$ cat src/rtl/vec_lsu_if.sv
// Request, memory-beat and writeback signals of the vector load/store unit.
// The slave modport is the LSU side; the master modport is the core/memory side.
interface vec_lsu_if #(
   parameter int unsigned LANES      = 16,
   parameter int unsigned DATA_W     = 32,
   parameter int unsigned ADDR_W     = 6,
   parameter int unsigned BEAT_LANES = 4,
   parameter int unsigned REG_AW     = 3
);
   localparam int unsigned NBEATS = LANES / BEAT_LANES;
   localparam int unsigned BW     = (NBEATS > 1) ? $clog2(NBEATS) : 1;

   logic                         req_valid;
   logic                         req_ready;
   logic                         req_is_store;
   logic [ADDR_W-1:0]            req_addr;
   logic [LANES-1:0]             req_mask;
   logic [LANES*DATA_W-1:0]      req_wdata;
   logic [REG_AW-1:0]            req_dest;
   logic                         mem_en;
   logic                         mem_we;
   logic [ADDR_W-1:0]            mem_row;
   logic [BW-1:0]                mem_beat;
   logic [BEAT_LANES*DATA_W-1:0] mem_wdata;
   logic [BEAT_LANES-1:0]        mem_wstrb;
   logic [BEAT_LANES*DATA_W-1:0] mem_rdata;
   logic                         wb_valid;
   logic [REG_AW-1:0]            wb_dest;
   logic [LANES*DATA_W-1:0]      wb_data;
   logic [LANES-1:0]             wb_mask;
   logic                         done;
   logic                         busy;

   modport master (
      output req_valid, req_is_store, req_addr, req_mask, req_wdata, req_dest, mem_rdata,
      input  req_ready, mem_en, mem_we, mem_row, mem_beat, mem_wdata, mem_wstrb,
      input  wb_valid, wb_dest, wb_data, wb_mask, done, busy
   );

   modport slave (
      input  req_valid, req_is_store, req_addr, req_mask, req_wdata, req_dest, mem_rdata,
      output req_ready, mem_en, mem_we, mem_row, mem_beat, mem_wdata, mem_wstrb,
      output wb_valid, wb_dest, wb_data, wb_mask, done, busy
   );
endinterface

$ cat src/rtl/vec_lsu.sv
// Vector load/store unit: moves one masked row per request as BEAT_LANES-wide memory beats,
// skipping all-zero beats, and assembles load data into a single masked writeback.
module vec_lsu #(
   parameter int unsigned LANES      = 16,
   parameter int unsigned DATA_W     = 32,
   parameter int unsigned ADDR_W     = 6,
   parameter int unsigned BEAT_LANES = 4,
   parameter int unsigned REG_AW     = 3
) (
   input logic       clk,
   input logic       rst_n,
   vec_lsu_if.slave  bus
);
   localparam int unsigned NBEATS    = LANES / BEAT_LANES;
   localparam int unsigned BW        = (NBEATS > 1) ? $clog2(NBEATS) : 1;
   localparam int unsigned BEAT_BITS = BEAT_LANES * DATA_W;

   if (LANES % BEAT_LANES != 0) begin : g_bad_cfg
      $error("vec_lsu: LANES must be a multiple of BEAT_LANES");
   end

   typedef enum logic [1:0] {StIdle, StIssue, StDrain, StDone} state_e;

   state_e                  state_q, state_d;
   logic [BW-1:0]           ptr_q, ptr_d;
   logic                    is_store_q;
   logic [ADDR_W-1:0]       addr_q;
   logic [LANES-1:0]        mask_q;
   logic [LANES*DATA_W-1:0] wdata_q;
   logic [REG_AW-1:0]       dest_q;
   logic [LANES*DATA_W-1:0] wb_data_q;
   logic                    cap_valid_q;
   logic [BW-1:0]           cap_beat_q;

   logic [NBEATS-1:0] req_act, cur_act;
   logic [BW-1:0]     first_beat, next_beat;
   logic              has_next;
   logic              accept;

   assign accept = (state_q == StIdle) && bus.req_valid;

   always_comb begin
      req_act    = '0;
      cur_act    = '0;
      first_beat = '0;
      next_beat  = '0;
      has_next   = 1'b0;
      for (int b = 0; b < NBEATS; b++) begin
         req_act[b] = |bus.req_mask[b*BEAT_LANES +: BEAT_LANES];
         cur_act[b] = |mask_q[b*BEAT_LANES +: BEAT_LANES];
      end
      // Descending scans leave the lowest qualifying beat selected.
      for (int b = NBEATS - 1; b >= 0; b--) begin
         if (req_act[b]) first_beat = BW'(b);
         if (cur_act[b] && (b > int'(ptr_q))) begin
            next_beat = BW'(b);
            has_next  = 1'b1;
         end
      end
   end

   always_ff @(posedge clk or negedge rst_n) begin
      if (!rst_n) begin
         state_q <= StIdle;
         ptr_q   <= '0;
      end else begin
         state_q <= state_d;
         ptr_q   <= ptr_d;
      end
   end

   always_comb begin
      state_d = state_q;
      ptr_d   = ptr_q;
      unique case (state_q)
         StIdle: begin
            if (bus.req_valid) begin
               if (req_act == '0) begin
                  state_d = StDone;
               end else begin
                  state_d = StIssue;
                  ptr_d   = first_beat;
               end
            end
         end
         StIssue: begin
            if (has_next) ptr_d = next_beat;
            else          state_d = is_store_q ? StDone : StDrain;
         end
         StDrain: state_d = StDone;
         StDone:  state_d = StIdle;
         default: state_d = StIdle;
      endcase
   end

   always_comb begin
      bus.req_ready = (state_q == StIdle);
      bus.busy      = (state_q != StIdle);
      bus.mem_en    = 1'b0;
      bus.mem_we    = 1'b0;
      bus.mem_row   = '0;
      bus.mem_beat  = '0;
      bus.mem_wstrb = '0;
      bus.mem_wdata = '0;
      bus.done      = (state_q == StDone);
      bus.wb_valid  = (state_q == StDone) && !is_store_q;
      if (state_q == StIssue) begin
         bus.mem_en   = 1'b1;
         bus.mem_we   = is_store_q;
         bus.mem_row  = addr_q;
         bus.mem_beat = ptr_q;
         for (int b = 0; b < NBEATS; b++) begin
            if (ptr_q == BW'(b)) begin
               bus.mem_wstrb = mask_q[b*BEAT_LANES +: BEAT_LANES];
               bus.mem_wdata = wdata_q[b*BEAT_BITS +: BEAT_BITS];
            end
         end
      end
   end

   assign bus.wb_dest = dest_q;
   assign bus.wb_mask = mask_q;
   assign bus.wb_data = wb_data_q;

   // Read data arrives one cycle after issue, so capture trails ISSUE by one beat.
   always_ff @(posedge clk or negedge rst_n) begin
      if (!rst_n) begin
         is_store_q  <= 1'b0;
         addr_q      <= '0;
         mask_q      <= '0;
         wdata_q     <= '0;
         dest_q      <= '0;
         wb_data_q   <= '0;
         cap_valid_q <= 1'b0;
         cap_beat_q  <= '0;
      end else begin
         cap_valid_q <= (state_q == StIssue) && !is_store_q;
         cap_beat_q  <= ptr_q;
         if (accept) begin
            is_store_q <= bus.req_is_store;
            addr_q     <= bus.req_addr;
            mask_q     <= bus.req_mask;
            wdata_q    <= bus.req_wdata;
            dest_q     <= bus.req_dest;
            wb_data_q  <= '0;
         end else if (cap_valid_q) begin
            for (int b = 0; b < NBEATS; b++) begin
               for (int j = 0; j < BEAT_LANES; j++) begin
                  if ((cap_beat_q == BW'(b)) && mask_q[b*BEAT_LANES + j]) begin
                     wb_data_q[(b*BEAT_LANES + j)*DATA_W +: DATA_W] <=
                        bus.mem_rdata[j*DATA_W +: DATA_W];
                  end
               end
            end
         end
      end
   end
endmodule

$ cat src/flat_wrapper.sv
// flat-port wrapper written by rule: the top's interface ports become plain ports
module vec_lsu_flat 
#(
   parameter int unsigned LANES      = 16,
   parameter int unsigned DATA_W     = 32,
   parameter int unsigned ADDR_W     = 6,
   parameter int unsigned BEAT_LANES = 4,
   parameter int unsigned REG_AW     = 3
)
  (clk, rst_n, bus_req_valid, bus_req_is_store, bus_req_addr, bus_req_mask, bus_req_wdata, bus_req_dest, bus_mem_rdata, bus_req_ready, bus_mem_en, bus_mem_we, bus_mem_row, bus_mem_beat, bus_mem_wdata, bus_mem_wstrb, bus_wb_valid, bus_wb_dest, bus_wb_data, bus_wb_mask, bus_done, bus_busy);
  vec_lsu_if #(.LANES(LANES), .DATA_W(DATA_W), .ADDR_W(ADDR_W), .BEAT_LANES(BEAT_LANES), .REG_AW(REG_AW)) bus_i ();
  input logic clk;
  input logic rst_n;
  input wire logic [$bits(bus_i.req_valid)-1:0] bus_req_valid;
  input wire logic [$bits(bus_i.req_is_store)-1:0] bus_req_is_store;
  input wire logic [$bits(bus_i.req_addr)-1:0] bus_req_addr;
  input wire logic [$bits(bus_i.req_mask)-1:0] bus_req_mask;
  input wire logic [$bits(bus_i.req_wdata)-1:0] bus_req_wdata;
  input wire logic [$bits(bus_i.req_dest)-1:0] bus_req_dest;
  input wire logic [$bits(bus_i.mem_rdata)-1:0] bus_mem_rdata;
  output wire logic [$bits(bus_i.req_ready)-1:0] bus_req_ready;
  output wire logic [$bits(bus_i.mem_en)-1:0] bus_mem_en;
  output wire logic [$bits(bus_i.mem_we)-1:0] bus_mem_we;
  output wire logic [$bits(bus_i.mem_row)-1:0] bus_mem_row;
  output wire logic [$bits(bus_i.mem_beat)-1:0] bus_mem_beat;
  output wire logic [$bits(bus_i.mem_wdata)-1:0] bus_mem_wdata;
  output wire logic [$bits(bus_i.mem_wstrb)-1:0] bus_mem_wstrb;
  output wire logic [$bits(bus_i.wb_valid)-1:0] bus_wb_valid;
  output wire logic [$bits(bus_i.wb_dest)-1:0] bus_wb_dest;
  output wire logic [$bits(bus_i.wb_data)-1:0] bus_wb_data;
  output wire logic [$bits(bus_i.wb_mask)-1:0] bus_wb_mask;
  output wire logic [$bits(bus_i.done)-1:0] bus_done;
  output wire logic [$bits(bus_i.busy)-1:0] bus_busy;
  assign bus_i.req_valid = bus_req_valid;
  assign bus_i.req_is_store = bus_req_is_store;
  assign bus_i.req_addr = bus_req_addr;
  assign bus_i.req_mask = bus_req_mask;
  assign bus_i.req_wdata = bus_req_wdata;
  assign bus_i.req_dest = bus_req_dest;
  assign bus_i.mem_rdata = bus_mem_rdata;
  assign bus_req_ready = bus_i.req_ready;
  assign bus_mem_en = bus_i.mem_en;
  assign bus_mem_we = bus_i.mem_we;
  assign bus_mem_row = bus_i.mem_row;
  assign bus_mem_beat = bus_i.mem_beat;
  assign bus_mem_wdata = bus_i.mem_wdata;
  assign bus_mem_wstrb = bus_i.mem_wstrb;
  assign bus_wb_valid = bus_i.wb_valid;
  assign bus_wb_dest = bus_i.wb_dest;
  assign bus_wb_data = bus_i.wb_data;
  assign bus_wb_mask = bus_i.wb_mask;
  assign bus_done = bus_i.done;
  assign bus_busy = bus_i.busy;
  vec_lsu #(.LANES(LANES), .DATA_W(DATA_W), .ADDR_W(ADDR_W), .BEAT_LANES(BEAT_LANES), .REG_AW(REG_AW)) u_core (.clk(clk), .rst_n(rst_n), .bus(bus_i));
endmodule
$ cat config.mk
export PLATFORM = asap7
export DESIGN_NAME = vec_lsu_flat
export DESIGN_NICKNAME = d
export VERILOG_FILES = /design/src/rtl/vec_lsu_if.sv /design/src/rtl/vec_lsu.sv /design/src/flat_wrapper.sv
export SDC_FILE = /design/constraint.sdc
export NUM_CORES = 2
export LEC_CHECK = 0
export BUFFER_PORTS_ARGS = -buffer_cell BUFx4_ASAP7_75t_R
export CAP_MARGIN = 20
export CORE_AREA = 1 1 45 45.2
export CORNER = TC
export CTS_BUF_LIST = BUFx2_ASAP7_75t_R BUFx4_ASAP7_75t_R BUFx8_ASAP7_75t_R
export DETAILED_ROUTE_END_ITERATION = 10
export DIE_AREA = 0 0 46 46.2
export PLACE_DENSITY_LB_ADDON = 0.15
export SLEW_MARGIN = 20
export SYNTH_ARGS = -nofsm -noshare
export SYNTH_HDL_FRONTEND = slang
export SYNTH_SLANG_ARGS = --single-unit
export TNS_END_PERCENT = 5
$ cat constraint.sdc
# times in ps, capacitances in fF
create_clock -name clk -period 760 [get_ports clk]
set_clock_uncertainty 20 [all_clocks]
set_input_delay 38 -clock clk [delete_from_list [all_inputs] [get_ports clk]]
set_output_delay 38 -clock clk [all_outputs]
set_load 1 [all_outputs]
### Word-level counts from Yosys, hierarchy flattened

Index checks and enable logic that the tools add are counted.

| word-level totals | value |
|---|---|
| input bits | 669 |
| output and inout port bits | 677 |
| flip-flop bits (word level) | 1057 |

| operators by class | value |
|---|---|
| mux-type cells | 51 |
| reduce and logical (&&, ||, !) cells | 71 |
| order comparisons | 3 |
| eq/ne operators | 13 |

Operator list:

| cell | number |
|---|---|
| $mux 512 | 2 |
| $mux 128 | 5 |
| $mux 32 | 16 |
| $reduce_bool 2->1 | 19 |
| $reduce_and 2->1 | 17 |
| $mux 2 | 14 |
| $reduce_or 4->1 | 7 |
| $logic_and 1x1->1 | 22 |
| $mux 4 | 5 |
| $eq 2x2->1 const B | 6 |
| $pmux 2 s4 | 1 |
| $eq 2x1->1 const B | 3 |
| $logic_not 2->1 | 3 |
| $mux 1 | 6 |
| $mux 6 | 1 |
| $ne 2x2->1 const B | 3 |
| $gt 2x2->1 const A | 2 |
| $logic_not 4->1 | 1 |
| $pmux 2 s2 | 1 |
| $reduce_and 4->1 | 1 |
| $gt 1x2->1 const A | 1 |
| $ne 2x1->1 const B | 1 |
| $logic_not 1->1 | 1 |

### Depth between registers and ports, before layout

| logic depth | value |
|---|---|
| depth in word-level cells | 8 |
| mapped depth | 8 |
| mapped depth without buffers | 6 |

### Least setup slack after synthesis

OpenSTA, ideal clock, no wires.

| timing path | value |
|---|---|
| path type | register to output |
| start point | reg u_core.state_q[0] |
| end point | out bus_mem_wdata[125] |
| required time | 702.0 ps |
| slack | 460.8 ps |
| stages on the path, launching flop included | 7 |
| data arrival time | 241.2 ps |
| cell sequence | DFFASRHQNx1 > INVx1 > NAND2x1 > BUFx3 > BUFx2 > AO221x1 > AOI21x1 |

| on the way | value |
|---|---|
| longest elaborated chain between the ends | 2 |

RTL lines:

| what | RTL line | RTL |
|---|---|---|
| from (decl) | vec_lsu.sv:24 | `state_e state_q, state_d;` |
| from (signal assigned) | vec_lsu.sv:64 | `state_q <= StIdle;` |
| from (signal assigned) | vec_lsu.sv:67 | `state_q <= state_d;` |
| $eq 2x1->1 | vec_lsu.sv:107 | `if (state_q == StIssue) begin` |
| $mux 128 | vec_lsu.sv:107 |  |
| to (decl) | flat_wrapper.sv:26 | `output wire logic [$bits(bus_i.mem_wdata)-1:0] bus_mem_wdata;` |

No other way between the ends.

### Worst setup path in the final report

| timing path | value |
|---|---|
| start point | reg u_core.state_q[0] |
| end point | out bus_mem_wdata[39] |

The elaborated chain is that of the path after synthesis.

==> flow_summary.ini <==
[power_and_ir_drop]
vdd.ir_drop.worst_mv = 3.74
leakage_nw = 937
power.density_nw_per_um2 = 7830

[sta]
period_needed_ps = 598
slew_viol_final = 48
relSlewSlack_pct = -11.7
fmax_mhz = 1670
period_share_pct = 78.7
worst_pin_slew_ps = 358
tns_ps = 0
finalHoldViolCount = 0
rsz0062_at_grt = no
hold_ws_ps = 9.79
finalSetupViolations = 0

[finish]
final_common_cell = BUFx2
drive_above_1_share_pct = 55.6
diodes = 0
syn_to_final_growth_pct = 60.4
final_cell_mix = BUFx2, BUFx4, DFFASRHQNx1, TIEHIx1, INVx1
nets = 10944

[route]
dr.pass1.iters = 4
wire_per_inst_um = 2.61
first_iter_violations = 2042
drt-total-wl_um = 28100
ant_nets = 0
routed_via_density = 6.78
dr_total_vias = 73145
drc_errors = 0

[run_status]
status = finished with violations
violations = max-slew violations

[cts]
cts_tree = done
worstSkewPairLatency_ps = 108
cts_setup_buffers = 0
clockBufferDepth = 3
cts_buffers = 138
clk_pin_slew_ps = 15
cts-root-buf = BUFx8
htree_levels = 4
postCtsHoldBufs = 1514
clock-sinks = 1057

[setup_path]
cp.buffers_inverters = 5
crit_family = buffers and inverters
cpMaxStageDelayCell = DFFASRHQNx1
arrival_ps = 540
crit_fanout = 93
cp_cell_sequence = INVx1 -> NAND2x1 -> BUFx6f -> INVx2 -> BUFx3 -> OA21x2 -> BUFx4
cp-end-kind = output port
path_class = flop to output port
start_kind = flop
max_stage_delay_ps = 79
required_ps = 702

[die]
core_um2 = 1930
std_cell_rows = 163
die_y_um = 46.2
die_w_um = 46
die-area_um2 = 2130
floorplan.initialDensity_pct = 37.8
ios = 1346

[placement]
dp_hpwl_um = 18700
gp_congestion = 0.605
io_buffers = 1345

[logic_synthesis]
ys_seq_area_share_pct = 54.8
ys_warn_count = 1
synth.ff_latch_count = 1057
syn_area_per_cell_um2 = 0.152
syn_inst = 4823
synthArstFlopShare_pct = 100
synth.distinct_cells = 25
ys.flop_type = DFFASRHQNx1
netlist_area_um2 = 731

[flow_run]
maxCapViolCount = 0

[global_route]
grt_pass1_vias = 56450
grt_max_degree = 135
grt_pass1_wl_um = 36800
grt_use_total_pct = 14.3
gr-total-overflow = 0

[worst_hold_path]
hp-class = input pin to flop
==> path summary, 6_finish.rpt <==
| check | start | cells past startpoint | slack, ps | to |
|---|---|---|---|---|
| max reg2reg | u_core.state_q[1] | 6 | 233 | u_core.bus.wb_data[281] |
| min reg2reg | u_core.wdata_q[455] | 3 | 66 | u_core.wdata_q[455] |
| min in group asynchronous | rst_n | 6 | 12 | u_core.wdata_q[394] |
| min | bus_req_mask[2] | 6 | 10 | u_core.ptr_q[1] |
| max | u_core.state_q[0] | 7 | 162 | bus_mem_wdata[39] |
| max in group asynchronous | rst_n | 10 | 486 | u_core.wdata_q[260] |
==> sequential cells by signal, summed over array words and instances, names as in the netlist <==
name and count:
u_core.bus.wb_data 512, u_core.wdata_q 512, u_core.bus.wb_mask 16, u_core.addr_q 6, u_core.bus.wb_dest 3, u_core.cap_beat_q 2, u_core.ptr_q 2, u_core.state_q 2
u_core.cap_valid_q 1, u_core.is_store_q 1
==> routing by layer <==
layer  global-route usage, %  vias to the layer above  routed length, um
M1                         -                    25672                  -
M2                      30.9                    39647               8870
M3                      25.9                     6696              13400
M4                      8.33                     1118               4440
M5                      6.15                       10               1460
M6                         0                        2                  4
M7                         0                        -                  0
==> per-stage QoR <==
step	total power [mW]	worst slack, ps	utilization [%]	cells	cell area (um2)
6_report	9.18	162	60.6	10785	1170
5_1_grt	9.47	127	60.6	10785	1170
4_1_cts	8.77	148	54.1	9082	1050
3_5_place_dp	6.77	280	46.5	7326	900
3_3_place_gp	6.76	290	46.5	7326	900
2_1_floorplan	5.53	461	-	5879	777
==> synth_stat cells (all sizes together), types with 12 or more instances <==
master | instances | share of area, %
AND2 | 198 | 2.4
AO21 | 623 | 7.5
AO221 | 82 | 1.6
AOI21 | 84 | 1.3
BUF | 384 | 4.9
DFFASRHQN | 1057 | 55
INV | 636 | 3.8
NAND2 | 616 | 7.4
NOR2 | 437 | 5.2
OA21 | 52 | 0.73
OA211 | 616 | 9.8
OR2 | 12 | 0.14
==> tightest hold or removal path: stages <==
cell	delay (ps)
BUFx2	15
BUFx4	23
OR4x1	25
OR4x1	22
OA21x2	18
AOI21x1	9
==> cell type report <==
class	instances	area [um2]
fillers	9717	761
flip-flops and latches	1057	401
repair buffers	4640	384
multi-input cells	2745	267
tie cells	1057	46.2
clock buffers	220	34.0
inverters	636	27.9
well taps	408	11.9
clock inverters	22	1.52
==> report_power, final <==
part	internal, mW	leakage (nW)	switching [mW]
Clock	0.844	46.6	0.636
Sequential	2.44	169	0.533
Combinational	2.72	721	2.01
==> cell families after synthesis <==
| group | count (synthesis) | share of synthesized area, % |
|---|---|---|
| AOI/OAI and AO/OA | 1460 | 21.0 |
| buffers and inverters | 1020 | 8.75 |
| DFF | 1057 | 54.8 |
| other | 1 | 0.00598 |
| and+or+nand+nor | 1285 | 15.4 |
No activity file was read; power rests on OpenSTA's default activity.
